This run uses the ASAP7 PDK with modified .lib files. The gates' delay, capacitance and power values were changed, so the results differ from those of the original ASAP7. The other PDK files (.lef, .gds, wire RC) are unchanged.

## src/rtl/restoring_divider.sv

```systemverilog
// Sequential unsigned restoring divider: one quotient bit per clock.
// An accepted start with a non-zero divisor gives done exactly N_W cycles later.
// A zero divisor completes one cycle after acceptance with the saturated result.
// Q, R and div_by_zero are registered and change only on completion or reset.
//
// Handshake: start is accepted on a rising edge only while busy is low (IDLE or FIN).
// Y and B are captured on that edge, and start seen while busy is high is ignored.
// done is a one-cycle pulse while in FIN, and Q/R/div_by_zero are valid from that
// cycle until the next completion.
module restoring_divider #(
  parameter int N_W = 16,
  parameter int D_W = 8
) (
  input  logic           clk,
  input  logic           rst_n,
  input  logic           start,
  input  logic [N_W-1:0] Y,
  input  logic [D_W-1:0] B,
  output logic           busy,
  output logic           done,
  output logic [N_W-1:0] Q,
  output logic [D_W-1:0] R,
  output logic           div_by_zero,
  output logic [1:0]     dbg_state
);

  localparam int C_W = $clog2(N_W) + 1;
  localparam logic [C_W-1:0] CNT_INIT = C_W'(N_W);
  localparam logic [C_W-1:0] CNT_ONE  = C_W'(1);

  typedef enum logic [1:0] {
    IDLE = 2'd0,
    CALC = 2'd1,
    FIN  = 2'd2
  } state_t;

  state_t         state_q, state_d;
  logic [C_W-1:0] cnt_q, cnt_d;
  // Partial remainder, one bit wider than the divisor so the shifted value
  // never loses its top bit before the trial subtraction.
  logic [D_W:0]   rem_q, rem_d;
  // Dividend bits shift out of the top while quotient bits shift in at the bottom.
  // After N_W steps this register holds the quotient.
  logic [N_W-1:0] dvd_q, dvd_d;
  logic [D_W-1:0] dvs_q, dvs_d;
  logic           zero_q, zero_d;
  logic [N_W-1:0] q_q, q_d;
  logic [D_W-1:0] r_q, r_d;
  logic           dbz_q, dbz_d;

  // Datapath for one restoring step
  logic [D_W+1:0] shifted_w;
  logic [D_W+1:0] diff_w;
  logic           fits_w;
  logic [D_W:0]   rem_step;
  logic [N_W-1:0] dvd_step;

  // One restoring step: shift, trial-subtract, keep the difference or restore.
  // The partial remainder is always < divisor, so the shifted value stays below
  // 2*divisor. Bit D_W+1 of the difference is therefore a pure borrow flag.
  always_comb begin
    shifted_w = {rem_q, dvd_q[N_W-1]};
    diff_w    = shifted_w - {2'b00, dvs_q};
    fits_w    = ~diff_w[D_W+1];
    rem_step  = fits_w ? diff_w[D_W:0] : shifted_w[D_W:0];
    dvd_step  = {dvd_q[N_W-2:0], fits_w};
  end

  // Next-state and register-update logic for the IDLE/CALC/FIN controller
  always_comb begin
    state_d = state_q;
    cnt_d   = cnt_q;
    rem_d   = rem_q;
    dvd_d   = dvd_q;
    dvs_d   = dvs_q;
    zero_d  = zero_q;
    q_d     = q_q;
    r_d     = r_q;
    dbz_d   = dbz_q;
    case (state_q)
      IDLE, FIN: begin
        if (start) begin
          // Accept: capture operands and reset the iteration.
          // A zero divisor still passes through CALC for one cycle so that busy
          // is high for exactly that cycle. No restoring step is done then.
          state_d = CALC;
          dvd_d   = Y;
          dvs_d   = B;
          rem_d   = '0;
          cnt_d   = CNT_INIT;
          zero_d  = (B == '0);
        end else begin
          state_d = IDLE;
        end
      end
      CALC: begin
        if (zero_q) begin
          state_d = FIN;
          q_d     = '1;
          r_d     = '0;
          dbz_d   = 1'b1;
        end else begin
          rem_d = rem_step;
          dvd_d = dvd_step;
          cnt_d = cnt_q - CNT_ONE;
          if (cnt_q == CNT_ONE) begin
            state_d = FIN;
            q_d     = dvd_step;
            r_d     = rem_step[D_W-1:0];
            dbz_d   = 1'b0;
          end
        end
      end
      default: begin
        state_d = IDLE;
      end
    endcase
  end

  // State and datapath registers. Reset clears everything at once.
  always_ff @(posedge clk or negedge rst_n) begin
    if (!rst_n) begin
      state_q <= IDLE;
      cnt_q   <= '0;
      rem_q   <= '0;
      dvd_q   <= '0;
      dvs_q   <= '0;
      zero_q  <= 1'b0;
      q_q     <= '0;
      r_q     <= '0;
      dbz_q   <= 1'b0;
    end else begin
      state_q <= state_d;
      cnt_q   <= cnt_d;
      rem_q   <= rem_d;
      dvd_q   <= dvd_d;
      dvs_q   <= dvs_d;
      zero_q  <= zero_d;
      q_q     <= q_d;
      r_q     <= r_d;
      dbz_q   <= dbz_d;
    end
  end

  // Status outputs are decoded straight from the state register
  always_comb begin
    busy        = (state_q == CALC);
    done        = (state_q == FIN);
    Q           = q_q;
    R           = r_q;
    div_by_zero = dbz_q;
    dbg_state   = state_q;
  end

endmodule

```

## config.mk

```make
export PLATFORM = asap7
export DESIGN_NAME = restoring_divider
export DESIGN_NICKNAME = d
export VERILOG_FILES = /design/src/rtl/restoring_divider.sv
export SDC_FILE = /design/constraint.sdc
export NUM_CORES = 1
export LEC_CHECK = 0
export ABC_AREA = 1
export BUFFER_PORTS_ARGS = -buffer_cell BUFx4_ASAP7_75t_R
export CORE_AREA = 2 2 14.9 11.3
export CORNER = WC
export CTS_BUF_LIST = BUFx4_ASAP7_75t_R BUFx8_ASAP7_75t_R
export DETAILED_ROUTE_END_ITERATION = 12
export DIE_AREA = 0 0 16.9 13.3
export PLACE_DENSITY = 0.77
export SLEW_MARGIN = 40
export SYNTH_ARGS = -nofsm -noshare
export SYNTH_HDL_FRONTEND = slang
export SYNTH_SLANG_ARGS = --single-unit
export WC_NLDM_LIB_FILES = /design/modified/asap7sc7p5t_AO_RVT_SS_nldm_211120.lib /design/modified/asap7sc7p5t_INVBUF_RVT_SS_nldm_220122.lib /design/modified/asap7sc7p5t_OA_RVT_SS_nldm_211120.lib /design/modified/asap7sc7p5t_SIMPLE_RVT_SS_nldm_211120.lib /design/modified/asap7sc7p5t_SEQ_RVT_SS_nldm_220123.lib
```

## constraint.sdc

```tcl
# times in ps, capacitances in fF
create_clock -name clk -period 372 [get_ports clk]
set_clock_uncertainty 20 [all_clocks]
set_input_delay 74.4 -clock clk [delete_from_list [all_inputs] [get_ports clk]]
set_output_delay 74.4 -clock clk [all_outputs]
set_load 10 [all_outputs]
```

## asap7_excerpts/config.mk

```make
# Some lines of asap7/config.mk
# The design's config.mk overrides what is set with ?=.
export DONT_USE_CELLS          = *x1p*_ASAP7* *xp*_ASAP7*
export DONT_USE_CELLS          += SDF* ICG*
export PLACE_DENSITY ?= 0.60
export MIN_ROUTING_LAYER       ?= M2
export MIN_CLK_ROUTING_LAYER   ?= M4
export MAX_ROUTING_LAYER       ?= M7
```

## asap7_excerpts/tech.lef

```lef
# Some lines of asap7/lef/asap7_tech_1x_201209.lef
LAYER M1
  TYPE ROUTING ;
  DIRECTION VERTICAL ;
  PITCH 0.036 ;
  WIDTH 0.018 ;
END M1
LAYER M2
  TYPE ROUTING ;
  DIRECTION HORIZONTAL ;
  WIDTH 0.018 ;
  PITCH 0.045 0.036 ;
END M2
LAYER M3
  TYPE ROUTING ;
  DIRECTION VERTICAL ;
  PITCH 0.036 ;
  WIDTH 0.018 ;
END M3
LAYER M4
  TYPE ROUTING ;
  DIRECTION HORIZONTAL ;
  PITCH 0.048 ;
  WIDTH 0.024 ;
END M4
LAYER M5
  TYPE ROUTING ;
  DIRECTION VERTICAL ;
  PITCH 0.048 ;
  WIDTH 0.024 ;
END M5
LAYER M6
  TYPE ROUTING ;
  DIRECTION HORIZONTAL ;
  PITCH 0.064 ;
  WIDTH 0.032 ;
END M6
LAYER M7
  TYPE ROUTING ;
  DIRECTION VERTICAL ;
  PITCH 0.064 ;
  WIDTH 0.032 ;
  TYPE ROUTING ;
  DIRECTION VERTICAL ;
END M7
# Some lines of asap7/lef/asap7sc7p5t_28_R_1x_220121a.lef
SITE asap7sc7p5t
  CLASS CORE ;
  SIZE 0.054 BY 0.270 ;
END asap7sc7p5t
```

## asap7_excerpts/setRC.tcl

```tcl
# Some lines of asap7/setRC.tcl
# kohm/um and fF/um, for estimates until the routed wires are extracted.
set_layer_rc -layer M2 -resistance 4.62311E-02 -capacitance 1.84542E-01
set_layer_rc -layer M3 -resistance 3.63251E-02 -capacitance 1.53955E-01
set_layer_rc -layer M4 -resistance 2.03083E-02 -capacitance 1.89434E-01
set_layer_rc -layer M5 -resistance 1.93005E-02 -capacitance 1.71593E-01
set_layer_rc -layer M6 -resistance 1.18619E-02 -capacitance 1.76146E-01
set_layer_rc -layer M7 -resistance 1.25311E-02 -capacitance 1.47030E-01
set_wire_rc -signal -resistance 3.23151E-02 -capacitance 1.73323E-01
set_wire_rc -clock -resistance 5.13971E-02 -capacitance 1.44549E-01
```

## asap7_excerpts/modified/cells.lib

```liberty
/* modified .lib (not the original values) */
/* An excerpt, not the whole library; the values are the modified ones that the flow read. It holds,
   for a selection of cell families, the type with the most instances after synthesis (run 1). Some
   cells of the worst setup path after synthesis (run 1) are included. Some of that path's arcs have
   their delay table, with only the index points near the path's slews and loads. Where several
   tables fit an arc's edges, the slowest sets its delay; tables that set no delay on this path are
   left out. The other tables are samples, cut to their first index points. All files have the units
   and conditions of the first. Other cells, attributes and tables are omitted. */
/* /design/modified/asap7sc7p5t_AO_RVT_SS_nldm_211120.lib (modified) */
library (asap7sc7p5t_AO_RVT_SS_nldm_211120) {
  delay_model : table_lookup;
  capacitive_load_unit (1,ff);
  leakage_power_unit : "1pW";
  time_unit : "1ps";
  voltage_unit : "1V";
  input_threshold_pct_fall : 50;
  input_threshold_pct_rise : 50;
  nom_voltage : 0.63;
  output_threshold_pct_fall : 50;
  output_threshold_pct_rise : 50;
  slew_lower_threshold_pct_fall : 10;
  slew_lower_threshold_pct_rise : 10;
  slew_upper_threshold_pct_fall : 90;
  slew_upper_threshold_pct_rise : 90;
  lu_table_template (delay_template_7x7_x1) {
    variable_1 : input_net_transition;
    variable_2 : total_output_net_capacitance;
  }
  power_lut_template (power_template_7x7_x1) {
    variable_1 : input_transition_time;
    variable_2 : total_output_net_capacitance;
  }
  cell (AO21x1_ASAP7_75t_R) {
    area : 0.08748;
    leakage_power () {
      value : 797.785;
    }
    pin (Y) {
      direction : output;
      function : "(A1 * A2) + (B)";
      max_capacitance : 46.08;
      timing () {
        related_pin : "A1";
        timing_sense : positive_unate;
        timing_type : combinational;
        cell_rise (delay_template_7x7_x1) {
          index_1 ("5, 10");
          index_2 ("0.72, 1.44");
          values ( \
            "21.0961, 25.5853", \
            "22.1757, 26.6675" \
          );
        }
      }
      internal_power () {
        related_pin : "B";
        when : "(!A1 * !A2)";
        rise_power (power_template_7x7_x1) {
          index_1 ("5, 10");
          index_2 ("0.72, 1.44");
          values ( \
            "0.0800904, 0.0827177", \
            "0.0777704, 0.0804994" \
          );
        }
      }
    }
    pin (A1) {
      direction : input;
      capacitance : 0.360154;
    }
    pin (A2) {
      direction : input;
      capacitance : 0.369776;
    }
    pin (B) {
      direction : input;
      capacitance : 0.370399;
    }
  }
}
/* /design/modified/asap7sc7p5t_INVBUF_RVT_SS_nldm_220122.lib (modified) */
library (asap7sc7p5t_INVBUF_RVT_SS_nldm_211120) {
  lu_table_template (delay_template_7x7_x1) {
    variable_1 : input_net_transition;
    variable_2 : total_output_net_capacitance;
  }
  cell (BUFx2_ASAP7_75t_R) {
    area : 0.0729;
    leakage_power () {
      value : 1150.4;
    }
    pin (Y) {
      direction : output;
      function : "A";
      max_capacitance : 92.16;
      timing () {
        related_pin : "A";
        timing_sense : positive_unate;
        timing_type : combinational;
        cell_rise (delay_template_7x7_x1) {
          index_1 ("5, 10, 20");
          index_2 ("1.44, 2.88, 5.76");
          values ( \
            "13.1798, 16.0406, 21.2573", \
            "14.2043, 17.0778, 22.2409", \
            "16.1444, 18.992, 24.2135" \
          );
        }
      }
    }
    pin (A) {
      direction : input;
      capacitance : 0.46598;
    }
  }
  cell (INVx1_ASAP7_75t_R) {
    area : 0.04374;
    leakage_power () {
      value : 261.648;
    }
    pin (Y) {
      direction : output;
      function : "!A";
      max_capacitance : 46.08;
      timing () {
        related_pin : "A";
        timing_sense : negative_unate;
        timing_type : combinational;
        cell_rise (delay_template_7x7_x1) {
          index_1 ("20, 40");
          index_2 ("1.44, 2.88");
          values ( \
            "16.4236, 24.0388", \
            "21.9975, 30.2628" \
          );
        }
      }
    }
    pin (A) {
      direction : input;
      capacitance : 0.607704;
    }
  }
}
/* /design/modified/asap7sc7p5t_OA_RVT_SS_nldm_211120.lib (modified) */
library (asap7sc7p5t_OA_RVT_SS_nldm_211120) {
  lu_table_template (delay_template_7x7_x1) {
    variable_1 : input_net_transition;
    variable_2 : total_output_net_capacitance;
  }
  power_lut_template (power_template_7x7_x1) {
    variable_1 : input_transition_time;
    variable_2 : total_output_net_capacitance;
  }
  cell (OAI21x1_ASAP7_75t_R) {
    area : 0.11664;
    leakage_power () {
      value : 859.144;
    }
    pin (Y) {
      direction : output;
      function : "(!A1 * !A2) + (!B)";
      max_capacitance : 46.08;
      timing () {
        related_pin : "A2";
        timing_sense : negative_unate;
        timing_type : combinational;
        cell_rise (delay_template_7x7_x1) {
          index_1 ("5, 10, 20");
          index_2 ("0.72, 1.44, 2.88");
          values ( \
            "8.86038, 11.5861, 16.9934", \
            "9.66025, 12.3874, 17.8162", \
            "11.1587, 13.8993, 19.3044" \
          );
        }
      }
      internal_power () {
        related_pin : "B";
        when : "(!A1 * A2)";
        rise_power (power_template_7x7_x1) {
          index_1 ("5, 10");
          index_2 ("0.72, 1.44, 2.88");
          values ( \
            "0.273329, 0.276749, 0.279749", \
            "0.26847, 0.271883, 0.276721" \
          );
        }
      }
    }
    pin (A1) {
      direction : input;
      capacitance : 0.874004;
    }
    pin (A2) {
      direction : input;
      capacitance : 0.743212;
    }
    pin (B) {
      direction : input;
      capacitance : 0.992426;
    }
  }
}
/* /design/modified/asap7sc7p5t_SIMPLE_RVT_SS_nldm_211120.lib (modified) */
library (asap7sc7p5t_SIMPLE_RVT_SS_nldm_211120) {
  lu_table_template (delay_template_7x7_x1) {
    variable_1 : input_net_transition;
    variable_2 : total_output_net_capacitance;
  }
  cell (AND3x1_ASAP7_75t_R) {
    area : 0.08748;
    leakage_power () {
      value : 949.914;
    }
    pin (Y) {
      direction : output;
      function : "(A * B * C)";
      max_capacitance : 46.08;
      timing () {
        related_pin : "A";
        timing_sense : positive_unate;
        timing_type : combinational;
        cell_rise (delay_template_7x7_x1) {
          index_1 ("5, 10, 20");
          index_2 ("0.72, 1.44");
          values ( \
            "24.2722, 28.6877", \
            "25.1885, 29.5779", \
            "27.2886, 31.691" \
          );
        }
      }
    }
    pin (A) {
      direction : input;
      capacitance : 0.565128;
    }
    pin (B) {
      direction : input;
      capacitance : 0.526467;
    }
    pin (C) {
      direction : input;
      capacitance : 0.525653;
    }
  }
  cell (FAx1_ASAP7_75t_R) {
    area : 0.20412;
    leakage_power () {
      value : 1379.55;
    }
    pin (CON) {
      direction : output;
      function : "(!A * !B) + (!A * !CI) + (!B * !CI)";
      max_capacitance : 46.08;
      timing () {
        related_pin : "CI";
        timing_sense : negative_unate;
        timing_type : combinational;
        when : "(!A * B)";
        cell_rise (delay_template_7x7_x1) {
          index_1 ("10, 20, 40, 80");
          index_2 ("0.72, 1.44");
          values ( \
            "21.6894, 28.7318", \
            "23.6895, 30.7371", \
            "28.2377, 35.18", \
            "36.2593, 44.5053" \
          );
        }
      }
    }
    pin (SN) {
      direction : output;
      function : "(A * B * !CI) + (A * !B * CI) + (!A * B * CI) + (!A * !B * !CI)";
      max_capacitance : 46.08;
    }
    pin (A) {
      direction : input;
      capacitance : 1.39558;
    }
    pin (B) {
      direction : input;
      capacitance : 1.52701;
    }
    pin (CI) {
      direction : input;
      capacitance : 1.15876;
    }
  }
  cell (NAND2x1_ASAP7_75t_R) {
    area : 0.08748;
    leakage_power () {
      value : 846.517;
    }
    pin (Y) {
      direction : output;
      function : "(!A) + (!B)";
      max_capacitance : 46.08;
    }
    pin (A) {
      direction : input;
      capacitance : 0.693674;
    }
    pin (B) {
      direction : input;
      capacitance : 0.693333;
    }
  }
  cell (NAND3x1_ASAP7_75t_R) {
    area : 0.16038;
    pin (Y) {
      direction : output;
      function : "(!A) + (!B) + (!C)";
      max_capacitance : 46.08;
      timing () {
        related_pin : "A";
        timing_sense : negative_unate;
        timing_type : combinational;
        cell_rise (delay_template_7x7_x1) {
          index_1 ("10, 20");
          index_2 ("1.44, 2.88, 5.76");
          values ( \
            "15.8883, 23.3284, 37.5004", \
            "18.4534, 25.836, 40.176" \
          );
        }
      }
    }
    pin (A) {
      direction : input;
      capacitance : 0.903975;
    }
    pin (B) {
      direction : input;
      capacitance : 0.878333;
    }
    pin (C) {
      direction : input;
      capacitance : 0.83946;
    }
  }
  cell (NOR2x1_ASAP7_75t_R) {
    area : 0.08748;
    leakage_power () {
      value : 703.316;
    }
    pin (Y) {
      direction : output;
      function : "(!A * !B)";
      max_capacitance : 46.08;
    }
    pin (A) {
      direction : input;
      capacitance : 0.799174;
    }
    pin (B) {
      direction : input;
      capacitance : 0.812306;
    }
  }
  cell (NOR3x1_ASAP7_75t_R) {
    area : 0.16038;
    pin (Y) {
      direction : output;
      function : "(!A * !B * !C)";
      max_capacitance : 46.08;
      timing () {
        related_pin : "C";
        timing_sense : negative_unate;
        timing_type : combinational;
        cell_rise (delay_template_7x7_x1) {
          index_1 ("10, 20");
          index_2 ("1.44, 2.88");
          values ( \
            "17.7476, 24.6157", \
            "19.6825, 26.5439" \
          );
        }
      }
    }
    pin (A) {
      direction : input;
      capacitance : 1.05115;
    }
    pin (B) {
      direction : input;
      capacitance : 1.01894;
    }
    pin (C) {
      direction : input;
      capacitance : 0.980585;
    }
  }
  cell (OR4x1_ASAP7_75t_R) {
    area : 0.10206;
    leakage_power () {
      value : 526.805;
    }
    pin (Y) {
      direction : output;
      function : "(A) + (B) + (C) + (D)";
      max_capacitance : 46.08;
      timing () {
        related_pin : "A";
        timing_sense : positive_unate;
        timing_type : combinational;
        cell_rise (delay_template_7x7_x1) {
          index_1 ("5, 10, 20");
          index_2 ("0.72, 1.44");
          values ( \
            "17.7865, 22.289", \
            "19.5156, 24.0189", \
            "22.7779, 27.2906" \
          );
        }
      }
    }
    pin (A) {
      direction : input;
      capacitance : 0.565068;
    }
    pin (B) {
      direction : input;
      capacitance : 0.520078;
    }
    pin (C) {
      direction : input;
      capacitance : 0.51597;
    }
    pin (D) {
      direction : input;
      capacitance : 0.535445;
    }
  }
  cell (TIEHIx1_ASAP7_75t_R) {
    area : 0.04374;
    leakage_power () {
      value : 0.485264;
    }
    pin (H) {
      direction : output;
      function : "1";
    }
  }
  cell (XOR2x2_ASAP7_75t_R) {
    area : 0.16038;
    leakage_power () {
      value : 1876.17;
    }
    pin (Y) {
      direction : output;
      function : "(A * !B) + (!A * B)";
      max_capacitance : 92.16;
      timing () {
        related_pin : "A";
        timing_sense : negative_unate;
        timing_type : combinational;
        when : "B";
        cell_fall (delay_template_7x7_x1) {
          index_1 ("10, 20, 40");
          index_2 ("2.88, 5.76, 11.52, 23.04");
          values ( \
            "25.1378, 29.4546, 37.4863, 53.1951", \
            "26.8514, 31.1951, 39.239, 54.9312", \
            "29.9083, 34.267, 42.3011, 57.9986" \
          );
        }
      }
    }
    pin (A) {
      direction : input;
      capacitance : 0.711694;
    }
    pin (B) {
      direction : input;
      capacitance : 0.756971;
    }
  }
}
/* /design/modified/asap7sc7p5t_SEQ_RVT_SS_nldm_220123.lib (modified) */
library (asap7sc7p5t_SEQ_RVT_SS_nldm_220123) {
  lu_table_template (delay_template_7x7) {
    variable_1 : input_net_transition;
    variable_2 : total_output_net_capacitance;
  }
  power_lut_template (passive_power_template_7x1) {
    variable_1 : input_transition_time;
  }
  cell (DFFASRHQNx1_ASAP7_75t_R) {
    area : 0.37908;
    leakage_power () {
      value : 2642.9;
    }
    pin (QN) {
      direction : output;
      function : "IQN";
      max_capacitance : 46.08;
      timing () {
        related_pin : "CLK";
        timing_sense : non_unate;
        timing_type : rising_edge;
        cell_fall (delay_template_7x7) {
          index_1 ("5, 10, 20");
          index_2 ("0.72, 1.44, 2.88");
          values ( \
            "53.8314, 60.0979, 69.609", \
            "55.0589, 61.3396, 70.8525", \
            "57.5389, 63.8039, 73.3201" \
          );
        }
      }
    }
    pin (CLK) {
      direction : input;
      capacitance : 0.360205;
      internal_power () {
        when : "(!D * !RESETN * !SETN * !QN)";
        rise_power (passive_power_template_7x1) {
          index_1 ("5, 10, 20");
          values ( \
            "0.390573, 0.387681, 0.383099" \
          );
        }
      }
    }
    pin (D) {
      direction : input;
      capacitance : 0.438083;
    }
    pin (RESETN) {
      direction : input;
      capacitance : 0.584341;
    }
    pin (SETN) {
      direction : input;
      capacitance : 0.85192;
    }
    ff (IQN,IQNN) {
      clear : "!SETN";
      clocked_on : "CLK";
      next_state : "!D";
      preset : "!RESETN";
    }
  }
}
```

(results with the modified .lib)
* Cells and area after synthesis (run 1), for the excerpt's cell types
Instances and area:
- DFFASRHQNx1 | number 66, area of all instances 25.019 µm²
- INVx1 | number 66, area of all instances 2.887 µm²
- AO21x1 | number 49, area of all instances 4.287 µm²
- BUFx2 | number 47, area of all instances 3.426 µm²
- OAI21x1 | number 44, area of all instances 5.132 µm²
- NAND2x1 | number 35, area of all instances 3.062 µm²
- NOR2x1 | number 27, area of all instances 2.362 µm²
- XOR2x2 | number 13, area of all instances 2.085 µm²
- AND3x1 | number 8, area of all instances 0.700 µm²
- NAND3x1 | number 2, area of all instances 0.321 µm²
- NOR3x1 | number 2, area of all instances 0.321 µm²
- OR4x1 | number 2, area of all instances 0.204 µm²
- FAx1 | number 1, area of all instances 0.204 µm²
- TIEHIx1 | number 1, area of all instances 0.044 µm²
- other types (16) | number 57, area of all instances 7.086 µm²
- total | number 420, area of all instances 57.139 µm²

* Slew, load and delay along the worst setup path after synthesis (run 1)
Ideal clock, no wire load.
Start of the path: path kind register to register, launch clock arrival 0.0 ps
Arcs:
- DFFASRHQNx1 | timing arc CLK->QN, transitions rise->fall, input slew 0.0 ps, fanout 3, load 2.06 fF, cell delay 62.9 ps, arrival at the output 62.9 ps
- INVx1 | timing arc A->Y, transitions fall->rise, input slew 34.4 ps, fanout 2, load 1.69 fF, cell delay 21.8 ps, arrival at the output 84.8 ps
- NOR2x1 | timing arc B->Y, transitions rise->fall, input slew 27.0 ps, fanout 2, load 1.96 fF, cell delay 18.0 ps, arrival at the output 102.7 ps
- FAx1 | timing arc CI->CON, transitions fall->rise, input slew 23.4 ps, fanout 2, load 1.36 fF, cell delay 30.8 ps, arrival at the output 133.5 ps
- INVx1 | timing arc A->Y, transitions rise->fall, input slew 54.0 ps, fanout 1, load 0.98 fF, cell delay 18.4 ps, arrival at the output 151.9 ps
- NOR3x1 | timing arc C->Y, transitions fall->rise, input slew 19.1 ps, fanout 2, load 1.56 fF, cell delay 20.1 ps, arrival at the output 172.0 ps
- OAI21x1 | timing arc A2->Y, transitions rise->fall, input slew 25.2 ps, fanout 2, load 1.60 fF, cell delay 11.9 ps, arrival at the output 183.8 ps
- NAND3x1 | timing arc A->Y, transitions fall->rise, input slew 14.4 ps, fanout 3, load 2.13 fF, cell delay 20.6 ps, arrival at the output 204.4 ps
- XOR2x2 | timing arc A->Y, transitions rise->fall, input slew 37.7 ps, fanout 10, load 7.13 fF, cell delay 35.8 ps, arrival at the output 240.2 ps
- NAND2x1 | timing arc A->Y, transitions fall->rise, input slew 25.9 ps, fanout 1, load 0.69 fF, cell delay 16.8 ps, arrival at the output 257.0 ps
- NAND2x1 | timing arc B->Y, transitions rise->fall, input slew 17.9 ps, fanout 2, load 1.48 fF, cell delay 12.8 ps, arrival at the output 269.8 ps
- OAI21x1 | timing arc A2->Y, transitions fall->rise, input slew 15.1 ps, fanout 1, load 0.44 fF, cell delay 9.4 ps, arrival at the output 279.1 ps
End of the path: arrival 279.1 ps, required time 327.9 ps, path slack 48.8 ps

(results with the modified .lib)
==> flow_summary.yaml, run 1 <==
grt:
  grt_start_max_net_pins: 67
  grt_overflow: 0
  first_global_vias: 3464
  grt_use_total: 0.0607
  grt_pass1_wl_um: 1780
synth:
  syn_area_um2: 57.1
  synthFlopType: "DFFASRHQNx1"
  synth_comb_area_leader: "compound AO/OA/AOI/OAI gates"
  ys_types: 30
  synth_top_area_frac: 0.438
  synth_adder_area_share: 0.00357
  synth_compound_area_frac: 0.239
  yosys_register_bits: 66
  synth_warnings: 1
  post-synth-top-area-cell: "DFFASRHQNx1"
  synthSimpleGateAreaFrac: 0.134
  syn_area_per_cell_um2: 0.136
  yosysSeqAreaShare: 0.438
  synthCells: 420
  synthTopCellsByArea: "DFFASRHQNx1, OAI21x1, AO21x1, BUFx2, NAND2x1"
  synth_xor_area_frac: 0.0505
  ys_async_sr_fraction: 1.00
setup_path:
  cp-start-kind: "flip-flop"
  cp_max_fo: 10
  crit_arrival_ps: 344
  critPathRequiredTime_ps: 375
  crit_path_max_incr_delay_ps: 68
  slowest_stage: "DFFASRHQNx1"
  end_kind: "flip-flop"
  crit_type: "reg -> reg"
  cp_top_family: "simple AND/OR/NAND/NOR gates"
  crit_chain: "INVx1, NOR2x1, FAx1, INVx1, NOR3x1, OAI21x1, NAND3x1, XOR2x2, NAND2x1, NAND2x1, OAI21x1"
  crit_buf_inv: 2
clock_tree:
  ctsResizeCount: 0
  cts_setup_buffers: 0
  ctsHoldBuffers: 0
  worst_skew_pair.late_latency_ps: 46
  cts-root-buf: "BUFx4"
  cts_buffer_depth: 2
  htreeDepth: 3
  clock-sinks: 66
  cts_buffers: 9
  cts_tree: "done"
  clkSlewWorstSetupHoldPaths_ps: 17
floorplanning:
  core_um2: 114
  dieWidth_um: 16.9
  rows: 33
  die_h_um: 13.3
  design.die.area_um2: 225
  start_util: 0.501
  io_pins: 56
cells_and_area:
  final_cell_mix: "DFFASRHQNx1, TIEHIx1, INVx1"
  seqCellArea_um2: 25.0
  num-fill-cells: 609
  nets: 532
  multiInputGateArea_um2: 24.4
  drive_gt1_frac: 0.265
  num_antenna_cells: 0
  final_cells: 575
  synthToLayoutAreaGrowth_pct: 13.9
status:
  run_status: "completed"
detailed_routing:
  drt_wl_total_um: 1080
  drc: 0
  via_per_inst: 6.55
  wl_m2_um: 433
  wl_m4_um: 122
  wl_m3_um: 476
  dr_total_vias: 3764
  firstDrtPassIters: 4
  drt-initial-drc-count: 99
  ant_nets: 0
  avgRoutedWirePerCell_um: 1.87
sta:
  setup_tns_ps: 0
  max_freq_mhz: 2930
  slew_viol_final: 0
  period_needed_ps: 341
  fin_crit_sh: 0.917
  tightest_slew_ps: 141
  max_slew_margin: 0.560
  setup_viol: 0
  rsz0062_at_grt: "false"
  timing_hold_violations_final: 0
placed_design:
  routabilityCongestion: 0.546
  placed_cells: 559
  numPortBuffers: 55
  hpwl_um: 825
flow_run:
  max-cap-violations: 0
pwr:
  irDropWorstVdd_mv: 6.05
  p_leak_nw: 339
  power_density_nw_per_um2: 24300
hold_path:
  holdCritPathClass: "in -> async"
per-layer routing:
layer / track usage / vias up / share of wire
M6: 0 / 0 / 0
M5: 0.0218 / 0 / 0.042
M4: 0.0253 / 40 / 0.11
M1: - / 1407 / -
M7: 0 / - / 0
M3: 0.105 / 259 / 0.44
M2: 0.148 / 2058 / 0.40
cells by family (layout without fill, tap and decap cells):
logic type,Yosys count,after routing
flops,66,66
other cells,1,66
fa+ha+maj,1,1
buf+inv,124,148
compound gates,127,127
xor+xnor,18,18
simple gates,83,83
path summary, 6_finish.rpt:
kind                            startpoint        to  slack, ps  depth (start not counted)
worst min-delay path                 rst_n  dvs_q[6]         23                          1
worst max register to register   dvd_q[15]  rem_q[7]         31                         11
worst max-delay path             dvd_q[15]  rem_q[7]         31                         11
min in group clk                      Y[0]  dvd_q[0]         28                          3
worst min register to register    dvd_q[0]  dvd_q[0]         34                          1
max in group asynchronous            rst_n  rem_q[5]        266                          1
Yosys cell counts, drive strengths merged, types with 2 or more instances:
library cell,n
NOR2,28
DFFASRHQN,66
NOR3,2
INV,68
BUF,56
AOI21,3
OA21,7
NAND2,35
AND2,3
OA22,11
OR4,2
OAI21,44
XNOR2,5
NAND3,2
XOR2,13
OR2,2
OA211,11
AND3,8
AO21,49
worst register-to-register path, stage delays in order, from the launching register on:
cell and delay, ps:
DFFASRHQNx1 68, INVx1 23, NOR2x1 19, FAx1 32
INVx1 19, NOR3x1 21, OAI21x1 13, NAND3x1 22
XOR2x2 38, NAND2x1 19, NAND2x1 14, OAI21x1 10
per-stage QoR:
stage	power, mW	hold WS [ps]	cell area [um2]	setup WS, ps	util
after global routing	1.64	24.3	65.1	12.4	0.571
after floorplan	1.45	28.9	60.0	48.8	-
final	1.58	23.1	65.1	31.1	0.571
after global placement	1.48	32.1	63.7	37.5	0.558
after detailed placement	1.49	33.1	63.7	31.1	0.558
after CTS	1.59	27.0	65.1	30.1	0.571
report_power, final:
part	internal (mW)	switching, mW
clock	0.0472	0.0544
sequential	0.527	0.0519
combinational	0.458	0.443
total	1.03	0.549
layout make-up:
type / count / area share
Clock buffer: 9 / 0.0141
Clock inverter: 7 / 0.00717
Inverter: 68 / 0.0475
Multi-Input combinational cell: 229 / 0.374
Sequential cell: 66 / 0.384
Tap cell: 66 / 0.0296
Tie cell: 66 / 0.0444
Timing Repair Buffer: 64 / 0.0984
sequential cells by signal, summed over array words and instances, names as in the netlist:
register	flops
dbg_state	2
dvs_q	8
div_by_zero	1
dvd_q	16
Q	16
rem_q	9
R	8
cnt_q	5
zero_q	1
(Power assumes the default switching activity.)
==> run 2, diff against run 1 <==
--- a/config.mk
+++ b/config.mk
@@ -5,13 +5,12 @@
 export SDC_FILE = /design/constraint.sdc
 export NUM_CORES = 1
 export LEC_CHECK = 0
-export ABC_AREA = 1
 export BUFFER_PORTS_ARGS = -buffer_cell BUFx4_ASAP7_75t_R
-export CORE_AREA = 2 2 14.9 11.3
+export CORE_AREA = 2 2 14.6 11.1
 export CORNER = WC
 export CTS_BUF_LIST = BUFx4_ASAP7_75t_R BUFx8_ASAP7_75t_R
 export DETAILED_ROUTE_END_ITERATION = 12
-export DIE_AREA = 0 0 16.9 13.3
+export DIE_AREA = 0 0 16.6 13.1
 export PLACE_DENSITY = 0.77
 export SLEW_MARGIN = 40
 export SYNTH_ARGS = -nofsm -noshare
(results with the modified .lib)
==> flow_summary.yaml, run 2 <==
synth:
  ys_types: 35
  ys_async_sr_fraction: 1.00
  synth.most_common_cell: "DFFASRHQNx1"
  synthTopCellsByArea: "DFFASRHQNx1, NAND2x1, AOI22x1, BUFx2, AOI21x1"
  synth_top_area_frac: 0.458
  synth_warnings: 1
  yosysSeqAreaShare: 0.458
  syn_area_um2: 54.6
  yosys_register_bits: 66
  synth_commonest_cells: "DFFASRHQNx1, INVx1, BUFx2"
  synthFlopType: "DFFASRHQNx1"
  syn_area_per_cell_um2: 0.147
  synthCells: 372
  post-synth-top-area-cell: "DFFASRHQNx1"
grt:
  m4_usage: 0.0268
  grt_overflow: 0
  grt.busiest_layer: "M2"
  grt_use_total: 0.0661
  grt_start_max_net_pins: 67
  grt_pass1_wl_um: 1840
  grtUsagem3: 0.115
  first_global_vias: 3597
  use_m2: 0.160
status:
  run_status: "finished with violations"
  violations: "negative setup slack"
flow_run:
  max-cap-violations: 0
sta:
  whs_ps: 22.3
  worst_slack_ps: -11.4
  setup_viol: 15
  tightest_slew_ps: 146
  timing_hold_violations_final: 0
  fin_crit_sh: 1.03
  period_needed_ps: 383
  rsz0062_at_grt: "true"
  max_slew_margin: 0.543
  max_freq_mhz: 2610
  slew_viol_final: 0
placed_design:
  hpwl_um: 877
  numPortBuffers: 55
  placed_cells: 551
  routabilityCongestion: 0.603
setup_path:
  critPathRequiredTime_ps: 375
  crit_type: "reg -> reg"
  endpoint: "R[7]"
  cp-start-kind: "flip-flop"
  r2r_end: "R[7]"
  crit_arrival_ps: 386
  startpoint: "dvs_q[0]"
  cp_max_fo: 3
  ff2ff_path_depth: 10
  end_kind: "flip-flop"
  rr_startpoint: "dvs_q[0]"
  r2r_slack_ps: -11
cells_and_area:
  final_cell_mix: "DFFASRHQNx1, TIEHIx1, BUFx4"
  nets: 533
  final_cells: 576
  num-fill-cells: 554
  drive_gt1_frac: 0.345
  synthToLayoutAreaGrowth_pct: 23.4
  num_antenna_cells: 0
pwr:
  power_density_nw_per_um2: 24000
  p_leak_nw: 367
  irDropWorstVdd_mv: 5.04
floorplanning:
  core_um2: 112
  start_util: 0.489
  dieWidth_um: 16.6
  rows: 33
  io_pins: 56
  design.die.area_um2: 217
  die_h_um: 13.1
detailed_routing:
  drt-initial-drc-count: 155
  firstDrtPassIters: 4
  drc: 0
  via_per_inst: 7.04
  drt_wl_total_um: 1150
  ant_nets: 0
  dr_total_vias: 4057
  avgRoutedWirePerCell_um: 2.00
clock_tree:
  cts_buffer_depth: 2
  clock-sinks: 66
  ctsHoldBuffers: 0
  cts-root-buf: "BUFx4"
  htreeDepth: 3
  worst_skew_pair.late_latency_ps: 45
  cts_tree: "done"
  clkSlewWorstSetupHoldPaths_ps: 15
  cts_buffers: 9
hold_path:
  holdCritPathClass: "in -> async"
## run 2: cell types whose count changed after synthesis, moves of 11 or more
cell	previous run	this run
XOR2x2	13	1
INVx1	66	46
AO21x1	49	13
OR3x1	1	13
AOI21x1	3	18
OAI21x1	44	10
NOR2x1	27	7
AND2x2	3	15
BUFx2	47	30
AOI22x1	0	16
OA22x2	11	0
## run 2: layout make-up
type                    instances  area [um2]  area share
multi-input cells             216        24.3       0.361
inverters                      50        2.27      0.0338
clock buffers                  11        1.27      0.0188
tie cells                      66        2.89      0.0429
clock inverters                 5       0.292     0.00433
repair buffers                 96        9.37       0.139
well taps                      66        1.92      0.0286
flip-flops and latches         66        25.0       0.372
## run 2: what timing repair did
action,in CTS,in global routing
cloned,0,0
hold endpoints to repair,0,0
gates resized for setup,1,0
setup buffers,7,2
setup endpoints to repair,16,17
pin swaps,13,3
## run 2: logic make-up (layout without fill, tap and decap cells)
family	count (synthesis)	count (layout)	share of synthesized area
xor+xnor	9	9	0.0264
flops	66	66	0.458
buf+inv	89	162	0.0959
simple gates	95	95	0.161
compound gates	104	104	0.237
other cells	1	66	0.000801
fa+ha+maj	8	8	0.0206
## run 2: metrics by stage
step	setup WS (ps)	power [mW]	util	instance area, um2	setup TNS, ps
3_5_place_dp	-19.3	1.48	0.582	65.0	-223
4_1_cts	-12.4	1.61	0.602	67.2	-126
2_1_floorplan	-24.8	1.32	-	57.5	-274
6_report	-11.4	1.61	0.603	67.3	-123
5_1_grt	-23.3	1.66	0.603	67.3	-324
3_3_place_gp	-11.3	1.46	0.582	65.0	-105
## run 2: worst min-delay path by stage
| stage | from | endpoint | slack (ps) | cells after the start |
|---|---|---|---|---|
| global route | rst_n | Q[6] | 27 | 1 |
| finish | rst_n | Q[4] | 22 | 1 |
| global placement | div_by_zero | div_by_zero | 32 | 1 |
| CTS | div_by_zero | div_by_zero | 32 | 1 |
| floorplan | div_by_zero | div_by_zero | 29 | 1 |
| detailed placement | div_by_zero | div_by_zero | 32 | 1 |
## run 2: critical path: stages (launching register included)
cell,delay [ps]
DFFASRHQNx1,61
INVx1,18
AND2x2,24
FAx1,20
MAJx2,33
AO221x1,44
AND4x2,27
BUFx3,15
OR3x1,50
NAND3x1,18
AO32x1,32
## run 2: power breakdown
group | switching (mW) | leakage [nW] | total [mW] | internal, mW
combinational | 0.413 | 247 | 0.913 | 0.500
sequential | 0.0604 | 106 | 0.591 | 0.530
clock | 0.0507 | 14.4 | 0.111 | 0.0607
## run 2: layer usage
metal  vias up  share of wire  wire [um]
M1        1475              -          -
M2        2249           0.39        455
M3         286           0.44        502
M4          47           0.12        144
M5           0          0.043         50
M6           0              0          0
M7           -              0          0
==> run 3, diff against run 2 <==
--- a/config.mk
+++ b/config.mk
@@ -5,7 +5,7 @@
 export SDC_FILE = /design/constraint.sdc
 export NUM_CORES = 1
 export LEC_CHECK = 0
-export BUFFER_PORTS_ARGS = -buffer_cell BUFx4_ASAP7_75t_R
+export BUFFER_PORTS_ARGS = -buffer_cell BUFx2_ASAP7_75t_R
 export CORE_AREA = 2 2 14.6 11.1
 export CORNER = WC
 export CTS_BUF_LIST = BUFx4_ASAP7_75t_R BUFx8_ASAP7_75t_R
(results with the modified .lib)
==> flow_summary.yaml, run 3 (same netlist as run 2, synthesis figures left out) <==
status:
  run_status: "finished with violations"
  violations: "negative setup slack"
grt:
  grtUsagem3: 0.118
  grt_start_max_net_pins: 36
  grt.busiest_layer: "M2"
  use_m2: 0.154
  grt_pass1_wl_um: 1820
  grt_overflow: 0
  first_global_vias: 3629
  grt_use_total: 0.0653
  m4_usage: 0.0277
clock_tree:
  cts-root-buf: "BUFx4"
  clock-sinks: 66
  clkSlewWorstSetupHoldPaths_ps: 17
  cts_buffers: 9
  ctsHoldBuffers: 0
  cts_tree: "done"
  htreeDepth: 3
  cts_buffer_depth: 2
  worst_skew_pair.late_latency_ps: 45
detailed_routing:
  wl_m4_um: 174
  ant_nets: 0
  drt-initial-drc-count: 174
  firstDrtPassIters: 4
  drc: 0
  wl_m2_um: 430
  drt_wl_total_um: 1170
  avgRoutedWirePerCell_um: 2.00
  dr_total_vias: 4084
  via_per_inst: 6.99
  wl_m3_um: 526
setup_path:
  crit_path_max_incr_delay_ps: 58
  crit_type: "reg -> reg"
  cp_top_family: "compound AO/OA/AOI/OAI gates"
  crit_chain: "INVx1, AND2x2, FAx1, MAJx2, AO221x1, AOI211x1, BUFx3, OR3x1, BUFx3, AND3x1, AO221x1"
  ff2ff_path_depth: 11
  slowest_stage: "DFFASRHQNx1"
  end_kind: "flip-flop"
  r2r_slack_ps: -28
  cp_max_fo: 3
  r2r_end: "rem_q[1]"
  crit_arrival_ps: 418
  crit_buf_inv: 3
  critPathRequiredTime_ps: 390
  cp-start-kind: "flip-flop"
  rr_startpoint: "dvs_q[0]"
cells_and_area:
  final_cell_mix: "DFFASRHQNx1, TIEHIx1, BUFx2"
  nets: 541
  synthToLayoutAreaGrowth_pct: 22.6
  num-fill-cells: 577
  num_antenna_cells: 0
  drive_gt1_frac: 0.353
  fin_area_um2: 66.9
flow_run:
  max-cap-violations: 0
pwr:
  power_density_nw_per_um2: 24100
  p_leak_nw: 355
  comb_power_share: 0.564
  p_sw_uw: 530
  swShare: 0.329
  seqPwrFrac: 0.366
  irDropWorstVdd_mv: 5.37
  p_clk_frac: 0.070
  p_int_mw: 1.08
sta:
  setup_viol: 17
  rsz0062_at_grt: "true"
  worst_slack_ps: -28.2
  fin_crit_sh: 1.08
  max_freq_mhz: 2500
  tightest_slew_ps: 113
  period_needed_ps: 400
  max_slew_margin: 0.648
  slew_viol_final: 0
  timing_hold_violations_final: 0
  setup_tns_ps: -399
placed_design:
  numPortBuffers: 55
  routabilityCongestion: 0.623
  placed_cell_area_um2: 64.3
  hpwl_um: 901
hold_path:
  holdCritPathClass: "in -> async"
floorplanning:
  die_h_um: 13.1
  io_pins: 56
  design.die.area_um2: 217
  start_util: 0.489
  dieWidth_um: 16.6
  rows: 33
  core_um2: 112
-- run 3: cell types whose count changed in the layout (fill, tap and decap cells not counted), sizes merged --
| cell | delta |
|---|---|
| BUF | +9 |
| INV | -1 |
-- run 3: worst max-delay path by stage --
stage,start,end,slack (ps),depth (start not counted)
floorplan,dvd_q[15],R[3],-25,9
global placement,dvs_q[0],rem_q[7],-8,10
detailed placement,dvs_q[0],R[7],-20,10
CTS,dvs_q[0],rem_q[7],-19,10
global route,dvs_q[0],rem_q[1],-37,11
finish,dvs_q[0],rem_q[1],-28,11
-- run 3: cell type report --
class                   count  area [um2]  share of cell area
flip-flops and latches     66        25.0               0.374
repair buffers            104        8.94               0.134
inverters                  50        2.27              0.0340
clock buffers              12        1.30              0.0194
well taps                  66        1.92              0.0288
clock inverters             4       0.277             0.00414
multi-input cells         216        24.3               0.363
tie cells                  66        2.89              0.0432
-- run 3: power by group through the flow --
stage / sequential, mW / combinational [mW] / clock, mW
after floorplan: 0.594 / 0.731 / 0
after global placement: 0.592 / 0.850 / 0
after detailed placement: 0.594 / 0.862 / 0
after CTS: 0.589 / 0.885 / 0.115
after global routing: 0.595 / 0.946 / 0.121
final: 0.590 / 0.911 / 0.113
-- run 3: metrics by stage --
| step | hold WS, ps | power (mW) | utilization | worst slack, ps | instances |
|---|---|---|---|---|---|
| floorplan | 28.9 | 1.32 | - | -24.8 | 437 |
| global placement | 31.0 | 1.44 | 0.571 | -7.95 | 555 |
| detailed placement | 32.3 | 1.46 | 0.576 | -19.5 | 557 |
| CTS | 17.7 | 1.59 | 0.595 | -18.7 | 579 |
| global route | 15.5 | 1.66 | 0.599 | -37.3 | 584 |
| finish | 16.2 | 1.61 | 0.599 | -28.2 | 584 |
-- run 3: per-layer routing --
layer,vias up,share of wire
M1,1491,-
M2,2211,0.37
M3,339,0.45
M4,43,0.15
M5,0,0.033
M6,0,0
M7,-,0
-- run 3: what timing repair did --
item,4_1_cts,5_1_grt
endpoints found under the hold margin,0,0
gates resized for setup,0,2
cloned,0,1
setup buffers,6,4
pin swaps,4,20
endpoints found under the setup margin,16,17
